`config.mk`:
```
export PLATFORM = asap7
export DESIGN_NAME = div_unit_flat
export DESIGN_NICKNAME = d
export VERILOG_FILES = /design/src/rtl/riscv_pkg.sv /design/src/rtl/div_unit_if.sv /design/src/rtl/div_restoring_step.sv /design/src/rtl/div_unit.sv /design/src/flat_wrapper.sv
export SDC_FILE = /design/constraint.sdc
export NUM_CORES = 1
export LEC_CHECK = 0
export ABC_AREA = 1
export BUFFER_PORTS_ARGS = -buffer_cell BUFx2_ASAP7_75t_R
export CAP_MARGIN = 20
export CORE_UTILIZATION = 63
export CORNER = WC
export CTS_BUF_LIST = BUFx4_ASAP7_75t_R BUFx8_ASAP7_75t_R
export CTS_CLUSTER_DIAMETER = 30
export DETAILED_ROUTE_END_ITERATION = 10
export MAX_ROUTING_LAYER = M5
export PLACE_DENSITY = 0.87
export SLEW_MARGIN = 20
export SYNTH_ARGS = -nofsm -noshare
export SYNTH_HDL_FRONTEND = slang
export SYNTH_SLANG_ARGS = --single-unit
```
`constraint.sdc`:
```
# times in ps, capacitances in fF
create_clock -name clk -period 730 [get_ports clk]
set_input_delay 109.5 -clock clk [delete_from_list [all_inputs] [get_ports clk]]
set_output_delay 109.5 -clock clk [all_outputs]
set_load 10 [all_outputs]
```
`src/rtl/riscv_pkg.sv`:
```
// Shared RV32 definitions: datapath width, M-extension divide function codes and
// the divider state encoding. The decoder and div_unit both import these.
package riscv_pkg;

  localparam int XLEN           = 32;
  localparam int DIV_FUNC_WIDTH = 2;

  localparam logic [DIV_FUNC_WIDTH-1:0] DIV_OP  = 2'b00;
  localparam logic [DIV_FUNC_WIDTH-1:0] DIVU_OP = 2'b01;
  localparam logic [DIV_FUNC_WIDTH-1:0] REM_OP  = 2'b10;
  localparam logic [DIV_FUNC_WIDTH-1:0] REMU_OP = 2'b11;

  typedef enum logic [1:0] {
    IDLE,
    CALC,
    FIN
  } div_state_t;

  function automatic logic [XLEN-1:0] twos_neg(input logic [XLEN-1:0] v);
    return '0 - v;
  endfunction

  function automatic logic [XLEN-1:0] abs_val(input logic [XLEN-1:0] v);
    return v[XLEN-1] ? twos_neg(v) : v;
  endfunction

endpackage

```
`src/rtl/div_unit_if.sv`:
```
// Request/response bundle between the EX stage and the iterative divider.
interface div_unit_if;
  import riscv_pkg::*;

  logic                      start_div;
  logic [DIV_FUNC_WIDTH-1:0] div_func;
  logic [XLEN-1:0]           src_a;
  logic [XLEN-1:0]           src_b;
  logic                      flush;
  logic                      busy;
  logic                      done;
  logic [XLEN-1:0]           div_result;

  modport master (
    output start_div, div_func, src_a, src_b, flush,
    input  busy, done, div_result
  );

  modport slave (
    input  start_div, div_func, src_a, src_b, flush,
    output busy, done, div_result
  );

endinterface

```
`src/rtl/div_restoring_step.sv`:
```
// One radix-2 restoring iteration: shift the next dividend bit into the partial
// remainder, subtract the divisor when it fits, and shift the quotient bit in.
module div_restoring_step
  import riscv_pkg::*;
(
  input  logic [XLEN-1:0] rem_in,
  input  logic [XLEN-1:0] quo_in,
  input  logic [XLEN-1:0] divisor,
  output logic [XLEN-1:0] rem_out,
  output logic [XLEN-1:0] quo_out
);

  logic [XLEN:0] rem_shift;

  // quo_in holds the not-yet-consumed dividend bits, so its MSB feeds the remainder
  always_comb begin
    rem_shift = {rem_in, quo_in[XLEN-1]};
    if (rem_shift >= {1'b0, divisor}) begin
      rem_out = rem_shift[XLEN-1:0] - divisor;
      quo_out = {quo_in[XLEN-2:0], 1'b1};
    end else begin
      rem_out = rem_shift[XLEN-1:0];
      quo_out = {quo_in[XLEN-2:0], 1'b0};
    end
  end

endmodule

```
`src/rtl/div_unit.sv`:
```
// Iterative RV32M divider (DIV/DIVU/REM/REMU) for the EX stage; busy stalls the
// pipeline, done pulses for one cycle with the registered result.
module div_unit
  import riscv_pkg::*;
(
  input  logic       clk,
  input  logic       rst_n,
  div_unit_if.slave  bus
);

  localparam logic [5:0] LAST_ITER = 6'(XLEN - 1);
  localparam logic [XLEN-1:0] INT_MIN = {1'b1, {(XLEN-1){1'b0}}};

  div_state_t                state_q, state_d;
  logic [5:0]                cnt_q, cnt_d;
  logic [DIV_FUNC_WIDTH-1:0] func_q, func_d;
  logic [XLEN-1:0]           quo_q, quo_d;
  logic [XLEN-1:0]           rem_q, rem_d;
  logic [XLEN-1:0]           divisor_q, divisor_d;
  logic                      q_neg_q, q_neg_d;
  logic                      r_neg_q, r_neg_d;
  logic [XLEN-1:0]           result_q, result_d;
  logic                      done_q, done_d;

  logic [XLEN-1:0] step_rem, step_quo;
  logic            signed_op;

  div_restoring_step u_step (
    .rem_in  (rem_q),
    .quo_in  (quo_q),
    .divisor (divisor_q),
    .rem_out (step_rem),
    .quo_out (step_quo)
  );

  assign signed_op = ~bus.div_func[0];

  always_comb begin
    state_d   = state_q;
    cnt_d     = cnt_q;
    func_d    = func_q;
    quo_d     = quo_q;
    rem_d     = rem_q;
    divisor_d = divisor_q;
    q_neg_d   = q_neg_q;
    r_neg_d   = r_neg_q;
    result_d  = result_q;
    done_d    = 1'b0;

    unique case (state_q)
      IDLE: begin
        if (bus.start_div && !bus.flush) begin
          func_d    = bus.div_func;
          cnt_d     = '0;
          rem_d     = '0;
          q_neg_d   = 1'b0;
          r_neg_d   = 1'b0;
          divisor_d = bus.src_b;
          // Special cases preload the final quotient/remainder and skip iteration
          if (bus.src_b == '0) begin
            quo_d   = '1;
            rem_d   = bus.src_a;
            state_d = FIN;
          end else if (signed_op && bus.src_a == INT_MIN && bus.src_b == '1) begin
            quo_d   = bus.src_a;
            state_d = FIN;
          end else if (signed_op) begin
            quo_d     = abs_val(bus.src_a);
            divisor_d = abs_val(bus.src_b);
            q_neg_d   = bus.src_a[XLEN-1] ^ bus.src_b[XLEN-1];
            r_neg_d   = bus.src_a[XLEN-1];
            state_d   = CALC;
          end else begin
            quo_d   = bus.src_a;
            state_d = CALC;
          end
        end
      end
      CALC: begin
        if (bus.flush) begin
          state_d = IDLE;
          cnt_d   = '0;
        end else begin
          quo_d = step_quo;
          rem_d = step_rem;
          if (cnt_q == LAST_ITER) begin
            cnt_d   = '0;
            state_d = FIN;
          end else begin
            cnt_d = cnt_q + 6'd1;
          end
        end
      end
      FIN: begin
        state_d = IDLE;
        if (!bus.flush) begin
          done_d = 1'b1;
          if (func_q[1]) result_d = r_neg_q ? twos_neg(rem_q) : rem_q;
          else           result_d = q_neg_q ? twos_neg(quo_q) : quo_q;
        end
      end
      default: state_d = IDLE;
    endcase
  end

  always_ff @(posedge clk) begin
    if (!rst_n) begin
      state_q   <= IDLE;
      cnt_q     <= '0;
      func_q    <= '0;
      quo_q     <= '0;
      rem_q     <= '0;
      divisor_q <= '0;
      q_neg_q   <= 1'b0;
      r_neg_q   <= 1'b0;
      result_q  <= '0;
      done_q    <= 1'b0;
    end else begin
      state_q   <= state_d;
      cnt_q     <= cnt_d;
      func_q    <= func_d;
      quo_q     <= quo_d;
      rem_q     <= rem_d;
      divisor_q <= divisor_d;
      q_neg_q   <= q_neg_d;
      r_neg_q   <= r_neg_d;
      result_q  <= result_d;
      done_q    <= done_d;
    end
  end

  assign bus.busy       = (state_q != IDLE);
  assign bus.done       = done_q;
  assign bus.div_result = result_q;

endmodule

```
`src/flat_wrapper.sv`:
```
// flat-port wrapper written by rule: the top's interface ports become plain ports
module div_unit_flat import riscv_pkg::*;
  (clk, rst_n, bus_start_div, bus_div_func, bus_src_a, bus_src_b, bus_flush, bus_busy, bus_done, bus_div_result);
  div_unit_if bus_i ();
  input  logic clk;
  input  logic rst_n;
  input wire logic [$bits(bus_i.start_div)-1:0] bus_start_div;
  input wire logic [$bits(bus_i.div_func)-1:0] bus_div_func;
  input wire logic [$bits(bus_i.src_a)-1:0] bus_src_a;
  input wire logic [$bits(bus_i.src_b)-1:0] bus_src_b;
  input wire logic [$bits(bus_i.flush)-1:0] bus_flush;
  output wire logic [$bits(bus_i.busy)-1:0] bus_busy;
  output wire logic [$bits(bus_i.done)-1:0] bus_done;
  output wire logic [$bits(bus_i.div_result)-1:0] bus_div_result;
  assign bus_i.start_div = bus_start_div;
  assign bus_i.div_func = bus_div_func;
  assign bus_i.src_a = bus_src_a;
  assign bus_i.src_b = bus_src_b;
  assign bus_i.flush = bus_flush;
  assign bus_busy = bus_i.busy;
  assign bus_done = bus_i.done;
  assign bus_div_result = bus_i.div_result;
  div_unit u_core (.clk(clk), .rst_n(rst_n), .bus(bus_i));
endmodule
```
== Word-level counts from Yosys, hierarchy flattened ==
Index checks and enable logic that the tools add are counted.
Word-level totals
  register bits after elaboration: 141
  output and inout port bits: 34
  logic and storage cells: 79
Operators by class
  $add $sub $neg: 6
  eq/ne operators: 8
  reduce and logical (&&, ||, !) cells: 14
  bitwise logic cells: 3
  magnitude comparators: 1
  multiplexer cells: 37
Operators by type and width (number)
  32-bit two-way mux: 17
  32-bit one-hot mux with 2 select lines: 2
  1-bit by 32-bit subtractor with 32-bit output (first input constant): 4
  32-bit equality test (second input constant): 2
  33-bit by 32-bit greater-or-equal comparator with 1-bit output: 1
  32-bit logical NOT: 1
  32-bit subtractor: 1
  6-bit two-way mux: 3
  6-bit one-hot mux with 2 select lines: 1
  2-bit two-way mux: 5
  2-bit AND reduction: 5
  1-bit two-way mux: 8
  6-bit by 1-bit adder with 6-bit output (second input constant): 1
  6-bit by 5-bit equality test with 1-bit output (second input constant): 1
  2-bit one-hot mux with 2 select lines: 1
  2-bit nonzero test: 2
  1-bit logical AND: 3
  3-bit by 2-bit inequality test with 1-bit output (second input constant): 1
  3-bit AND reduction: 1
  2-bit by 1-bit equality test with 1-bit output (second input constant): 1
  2-bit equality test (second input constant): 1
  2-bit logical NOT: 1
  2-bit by 1-bit inequality test with 1-bit output (second input constant): 1
  2-bit inequality test (second input constant): 1
  other kinds (3): 4

== Depth between registers and ports, before layout ==
Gate-level depths: netlist of run 1.
  word-level depth: 7
  gate-level depth with buffers: 15
  depth with buffers taken out: 13

== By module ==
From an unflattened synthesis of run 1, not the netlist that was laid out.
Second synthesis, totals
  cell total of the unflattened synthesis: 2131
  area total of the unflattened synthesis: 230.204 µm²
By module, submodules not included
  div_unit: cells each 1514, sequential area each 40.824 µm², area an instance 167.597 µm², times used 1
  div_restoring_step: cells each 617, sequential area each 0.000 µm², area an instance 62.607 µm², times used 1

== Least setup slack after synthesis of run 1 ==
OpenSTA, ideal clock, no wires.
  kind: register to register
  start point: register u_core.state_q[0]
  end point: register u_core.quo_q[19]
  arrival time: 529.7 ps
  cell stages (with the launch flop): 10
  slack: 170.3 ps
  cell sequence: DFFHQNx1 > NAND2x1 > NOR2x1 > INVx2 > NAND2x1 > INVx1 > NOR2x1 > BUFx3 > BUFx6f > AOI21x1
Between the ends
  word-level cells in the longest chain between the ends: 3
  elaborated cells between the ends (all ways): 7
  those cells by class: eq/ne: 3; mux: 1; reduce/logical: 3
RTL lines
  start: declaration: line div_unit.sv:14  | div_state_t state_q, state_d;
  start signal: assignment: line div_unit.sv:119  | state_q <= state_d;
  2-bit by 1-bit equality test with 1-bit output or 2-bit logical NOT (tied branches): line div_unit.sv:50  | unique case (state_q)
  2-bit inequality test (no line) (tied with other cells)
  3-bit AND reduction (no line)
  end signal: assignment: line div_unit.sv:122  | quo_q <= quo_d;
  end: declaration: line div_unit.sv:17  | logic [XLEN-1:0] quo_q, quo_d;
Several ways; a longest one is shown, not always the timed one.
A chain may end at the register's enable or synchronous reset.

== Worst setup path after layout of run 1 ==
  start point: register u_core.rem_q[22]
  end point: register u_core.rem_q[0]
Between the ends
  word-level cells in the longest chain between the ends: 4
RTL lines
  start: declaration: line div_unit.sv:18  | logic [XLEN-1:0] rem_q, rem_d;
  start signal: assignment: line div_unit.sv:123  | rem_q <= rem_d;
  33-bit by 32-bit greater-or-equal comparator with 1-bit output: line div_restoring_step.sv:18  | if (rem_shift >= {1'b0, divisor}) begin
  32-bit two-way mux: line div_restoring_step.sv:18
  32-bit two-way mux: line div_unit.sv:80  | if (bus.flush) begin
  32-bit one-hot mux with 2 select lines: line div_unit.sv:50
No other way between the ends. The select of a mux whose other input is x is not followed.

==> impl_metrics.csv, run 1 <==
group,metric,value,unit
cts,clock_sinks,140,
global_routing,globalRouteTotalUtil,19.6,%
worst_setup_path,endpoint_kind,"register",
final_layout,antenna_cells,0,
floorplanning,rows,67,
global_routing,first_global_vias,15400,
detailed_routing,wl_per_cell,2.44,µm
yosys,syn-cell-area,208,µm²
worst_setup_path,crit_path_max_fanout,16,
final_layout,seq_area,40.9,µm²
pwr,ir_worst_vdd,0.00156,V
yosys,yosys_warnings,1,
detailed_routing,drc,0,
timing,slew_headroom,24.1,%
worst_setup_path,critPathKind,"reg2reg",
final_layout,nets,2014,
yosys,synth_cell_types,45,
cts,cts_buffers,17,
yosys,syn_area_per_cell,0.110,µm²
global_routing,overflow,0,
cts,cts-resized-gates,0,
final_layout,post-route-util,66.4,%
detailed_routing,wl_m3,2.59,mm
yosys,netlist_top_cells_area,"DFFHQNx1, AOI21x1, AO21x1, NAND2x1, OAI21x1",
timing,rsz0062_at_grt,"no",
timing,fin_crit,649,ps
detailed_routing,drt.antenna.violating_nets,0,
worst_setup_path,crit_chain,"XNOR2x2 > NAND2x1 > NOR2x1 > NAND2x1 > NAND2x1 > AOI21x1 > NAND2x2 > AOI21x1 > BUFx2 > AND2x2 > OAI21x1 > AOI21x1",
final_layout,area_growth,4.60,%
placement,hpwl,4.10,mm
floorplanning,coreArea,328,µm²
placement,port_buffers,103,
floorplanning,dieArea,408,µm²
worst_setup_path,critPathTopFamily,"simple AND/OR/NAND/NOR gates",
cts,clkTransAtPathRegs,27,ps
detailed_routing,vias,16800,
yosys,yosysSeqAreaShare,19.6,%
worst_setup_path,required,825,ps
floorplanning,fp.dieH,20.2,µm
pwr,p_per_area,3180,nW/µm²
detailed_routing,viasPerCell,8.04,
detailed_routing,m4WireLength,685,µm
cts,clockBufferDepth,2,
floorplanning,io_pins,104,
timing,holdWs,24.5,ps
yosys,synth_ff_type,"DFFHQNx1",
worst_setup_path,critPathArrivalTime,744,ps
timing,finalSetupViolations,0,
global_routing,grt_max_degree,71,
timing,timing.final.crit_share,88.9,%
min_path,worst_hold_path_type,"in2reg",
final_layout,drive_gt1_share,24.5,%
placement,gp_congestion,0.720,
final_layout,fillers,1709,
cts,post-cts-setup-buffer-count,0,
cts,cts_max_level,4,
worst_setup_path,slowest_delay,125,ps
worst_setup_path,cpMaxStageDelayCell,"DFFHQNx1",
timing,hold_viol,0,
timing,tightest_slew,243,ps
cts,cts_tree,"built",
timing,fin_setup_tns,0,ps
floorplanning,die_width,20.2,µm
run,drv_cap,0,
detailed_routing,drt_iter0_markers,295,
yosys,synth.largest_area_cell,"DFFHQNx1",
pwr,leakage,2510,nW
worst_setup_path,crit_path_start_kind,"register",
timing,slew_viol_final,0,
detailed_routing,drt-m2-wl,1.69,mm
cts,root_buffer,"BUFx4",
yosys,synth.top_cell.area_share,19.6,%
yosys,synth.most_common_cell,"AOI21x1",
timing,skew,10.1,ps
global_routing,grt_pass1_wl,7.88,mm
cts,ctsHoldBuffers,0,
outcome,status,"finished clean",
yosys,synthCells,1890,
floorplanning,initial_core_util,63.5,%
yosys,synth_fp_nets,1961,
yosys,yosys-top-cells-count,"AOI21x1, INVx1, AO21x1",
detailed_routing,drtPass1Iterations,5,
yosys,async_flop_share,0,%
final_layout,multi_input_area,148,µm²
detailed_routing,finalWirelength,5.10,mm
timing,fmax,1540,MHz
yosys,ys_ff_latch,140,
worst_setup_path,crit_buf_inv,1,
cts,clk-insertion-delay-late,122,ps
## power by group
group          leakage (nW)  total [mW]  internal, mW  switching [mW]
Sequential              376       0.215         0.195          0.0194
Combinational          2060       0.328         0.132           0.194
Clock                  78.4       0.150        0.0774          0.0725
## cell families (layout without fill, tap and decap cells)
group           after synthesis  count (layout)  share of synthesized area, %
compound gates              706             706                          36.8
simple gates                638             638                          29.0
buf+inv                     339             404                          9.46
flops                       140             140                          19.6
xor+xnor                     64              64                          4.97
fa+ha+maj                     3               3                         0.224
## sequential cells by signal, summed over array words and instances, names as in the netlist
signal and cells:
u_core.bus.div_result 32, u_core.quo_q 32, u_core.q_neg_q 1, u_core.rem_q 32, u_core.bus.done 1, u_core.func_q 1, u_core.r_neg_q 1, u_core.divisor_q 32
u_core.state_q 2, u_core.cnt_q 6
## layout make-up
cell class	instances	share of cell area (%)
clock buffers	21	1.62
multi-input cells	1411	67.8
well taps	134	1.79
repair buffers	140	4.85
flip-flops and latches	140	18.7
inverters	233	4.78
clock inverters	10	0.368
## worst paths after layout
kind	from	to	slack [ps]	cells after the start
worst max register to register	u_core.rem_q[22]$_SDFFE_PN0P_	u_core.rem_q[0]$_SDFFE_PN0P_	81	12
worst max-delay path	u_core.rem_q[22]$_SDFFE_PN0P_	u_core.rem_q[0]$_SDFFE_PN0P_	81	12
worst min-delay path	bus_div_func[1]	u_core.func_q[1]$_SDFFE_PN0P_	24	2
worst min register to register	u_core.cnt_q[3]$_SDFFE_PN0P_	u_core.cnt_q[3]$_SDFFE_PN0P_	88	1
## layer usage
metal | global-route usage (%) | up-vias | part of all wire (%)
M2 | 33.8 | 8947 | 33
M4 | 4.06 | 121 | 13
M1 | - | 6422 | -
M3 | 32.0 | 1304 | 51
M7 | - | - | 0
M5 | 2.95 | 0 | 2.7
M6 | - | 0 | 0
## placed cells by master (no fill, tap or decap), types with 69 or more instances in the layout
cell type	netlist	layout
INVx1	229	224
OAI21x1	112	112
OA21x2	78	78
DFFHQNx1	140	137
AOI21x1	271	271
NOR2x1	130	130
NAND2x1	178	178
AO21x1	206	206
AND2x2	110	110
AND3x1	69	69
BUFx2	77	128
## worst reg2reg max path, delay by kind of cell (launching register included)
kind,cells,stage delay [ps]
buffers and inverters,1,89
flip-flops,1,125
AND/OR/NAND/NOR,6,212
XOR/XNOR,1,84
AO/OA/AOI/OAI,4,113
## through the flow
stage,instances,setup WS (ps),instance area [µm²],total power [mW]
after floorplan,1890,170,208,0.508
after global placement,2058,99.0,214,0.538
after detailed placement,2058,91.8,214,0.543
after CTS,2089,90.2,218,0.687
after global routing,2089,57.9,218,0.711
final,2089,81.0,218,0.693
Power figures use the tool's default switching activity.
==> inputs of run 2 (changes only) <==
--- a/config.mk
+++ b/config.mk
@@ -16,4 +16,5 @@
 export MAX_ROUTING_LAYER = M5
 export PLACE_DENSITY = 0.87
+export SKIP_CTS_REPAIR_TIMING = 1
 export SLEW_MARGIN = 20
 export SYNTH_ARGS = -nofsm -noshare
==> constraint.sdc (replaced) <==
# times in ps, capacitances in fF
create_clock -name clk -period 730 [get_ports clk]
set_input_delay 219 -clock clk [delete_from_list [all_inputs] [get_ports clk]]
set_output_delay 219 -clock clk [all_outputs]
set_load 10 [all_outputs]
==> impl_metrics.csv, run 2 (synthesized netlist as in run 1, its figures left out) <==
group,metric,value,unit
timing,holdWs,87.3,ps
worst_setup_path,slowest_delay,108,ps
pwr,pwr-share-comb,47.8,%
detailed_routing,drtPass1Iterations,4,
final_layout,drive_gt1_share,25.2,%
pwr,switching_share,41.9,%
final_layout,area_growth,5.36,%
global_routing,first_global_vias,15400,
cts,cts_buffers,17,
worst_setup_path,critPathKind,"reg2reg",
min_path,worst_hold_path_type,"reg2reg",
worst_setup_path,endpoint_kind,"register",
detailed_routing,wl_per_cell,2.45,µm
floorplanning,fp.dieH,20.2,µm
global_routing,overflow,0,
placement,port_buffers,103,
timing,fin_setup_tns,0,ps
final_layout,nets,2033,
detailed_routing,finalWirelength,5.17,mm
worst_setup_path,critPathArrivalTime,739,ps
timing,layout_setup_ws,90.8,ps
pwr,switchingPower,291,µW
worst_setup_path,cpMaxStageDelayCell,"DFFHQNx1",
floorplanning,io_pins,104,
timing,hold_viol,0,
pwr,p_per_area,3160,nW/µm²
worst_setup_path,crit_path_max_fanout,22,
worst_setup_path,crit_path_start_kind,"register",
final_layout,fillers,1697,
cts,clock_sinks,140,
timing,fin_crit,639,ps
timing,slew_headroom,21.3,%
global_routing,grt_pass1_wl,7.95,mm
floorplanning,rows,67,
pwr,leakage,2540,nW
timing,tightest_slew,252,ps
final_layout,postLayoutCellArea,220,µm²
pwr,ir_worst_vdd,0.00138,V
placement,hpwl,4.17,mm
floorplanning,die_width,20.2,µm
pwr,p_seq_share,30.9,%
run,drv_cap,0,
pwr,power,694,µW
worst_setup_path,required,830,ps
cts,cts_max_level,4,
detailed_routing,drt.antenna.violating_nets,0,
timing,slew_viol_final,0,
cts,clockBufferDepth,2,
detailed_routing,drc,0,
placement,gp_congestion,0.750,
global_routing,globalRouteTotalUtil,19.9,%
cts,clk-insertion-delay-late,125,ps
pwr,clockPowerShare,21.3,%
cts,clkTransAtPathRegs,26,ps
timing,skew,11.7,ps
outcome,status,"finished clean",
floorplanning,initial_core_util,63.5,%
worst_setup_path,crit_chain,"INVx1 > NAND2x1 > INVx1 > AOI21x1 > OAI21x1 > AND2x2 > OAI21x1 > NAND2x2 > AOI21x1 > BUFx6f > AND2x2 > OAI21x1 > AOI21x1",
final_layout,final_common_cell,"AOI21x1",
cts,cts_tree,"built",
final_layout,antenna_cells,0,
detailed_routing,vias,17100,
timing,rsz0062_at_grt,"no",
pwr,p_int,400,µW
detailed_routing,viasPerCell,8.09,
floorplanning,dieArea,408,µm²
final_layout,final_cell_mix,"AOI21x1, INVx1, AO21x1",
placement,preCtsSetupSlack,33.7,ps
placement,place_area,215,µm²
timing,timing.final.crit_share,87.6,%
timing,fmax,1560,MHz
floorplanning,coreArea,328,µm²
cts,root_buffer,"BUFx4",
global_routing,grt_max_degree,63,
detailed_routing,drt_iter0_markers,344,
timing,finalSetupViolations,0,
-- run 2: cell count changes in the layout (fill, tap and decap cells not counted), sizes merged --
cell / previous run / this run
BUF: 161 / 177
INV: 243 / 247
-- run 2: routing by layer --
layer  GRT usage, %  part of all wire, %  up-vias  wire length (µm)
M7                -                    0        -                 0
M6                -                    0        0                 0
M5             3.97                  3.7        0               189
M4             4.14                   14      149               720
M3             31.8                   50     1376              2560
M2             34.3                   33     9069              1690
M1                -                    -     6462                 -
-- run 2: power groups by stage --
stage	clock network (mW)	registers (mW)	logic [mW]
2_1_floorplan	0	0.212	0.296
3_3_place_gp	0	0.219	0.322
3_5_place_dp	0	0.220	0.327
4_1_cts	0.147	0.214	0.327
5_1_grt	0.153	0.215	0.343
6_report	0.148	0.214	0.332
-- run 2: stage by stage --
step | std cells | utilization (%)
finish | 2109 | 66.9
global route | 2109 | 66.9
CTS | 2109 | 66.9
detailed placement | 2077 | 65.6
global placement | 2077 | 65.6
floorplan | 1890 | -
-- run 2: area by class of cell --
class	instances	area (µm²)	area share [%]
Clock buffer	18	3.08	1.40
Clock inverter	14	1.17	0.531
Inverter	233	10.4	4.75
Multi-Input combinational cell	1411	148	67.3
Sequential cell	140	40.9	18.6
Tap cell	134	3.91	1.78
Timing Repair Buffer	159	12.3	5.59
-- run 2: worst paths after layout --
kind,slack [ps],cells after the start,start,endpoint
setup reg to reg,91,13,u_core.rem_q[1]$_SDFFE_PN0P_,u_core.rem_q[7]$_SDFFE_PN0P_
hold reg to reg,87,1,u_core.cnt_q[3]$_SDFFE_PN0P_,u_core.cnt_q[3]$_SDFFE_PN0P_
hold / removal,87,1,u_core.cnt_q[3]$_SDFFE_PN0P_,u_core.cnt_q[3]$_SDFFE_PN0P_
setup / recovery,91,13,u_core.rem_q[1]$_SDFFE_PN0P_,u_core.rem_q[7]$_SDFFE_PN0P_
-- run 2: worst max-delay path, delay by kind of cell (launching register included) --
family / cells / cell delay [ps]
AOI/OAI and AO/OA: 6 / 202
buffers and inverters: 3 / 136
DFF: 1 / 108
and+or+nand+nor: 4 / 160
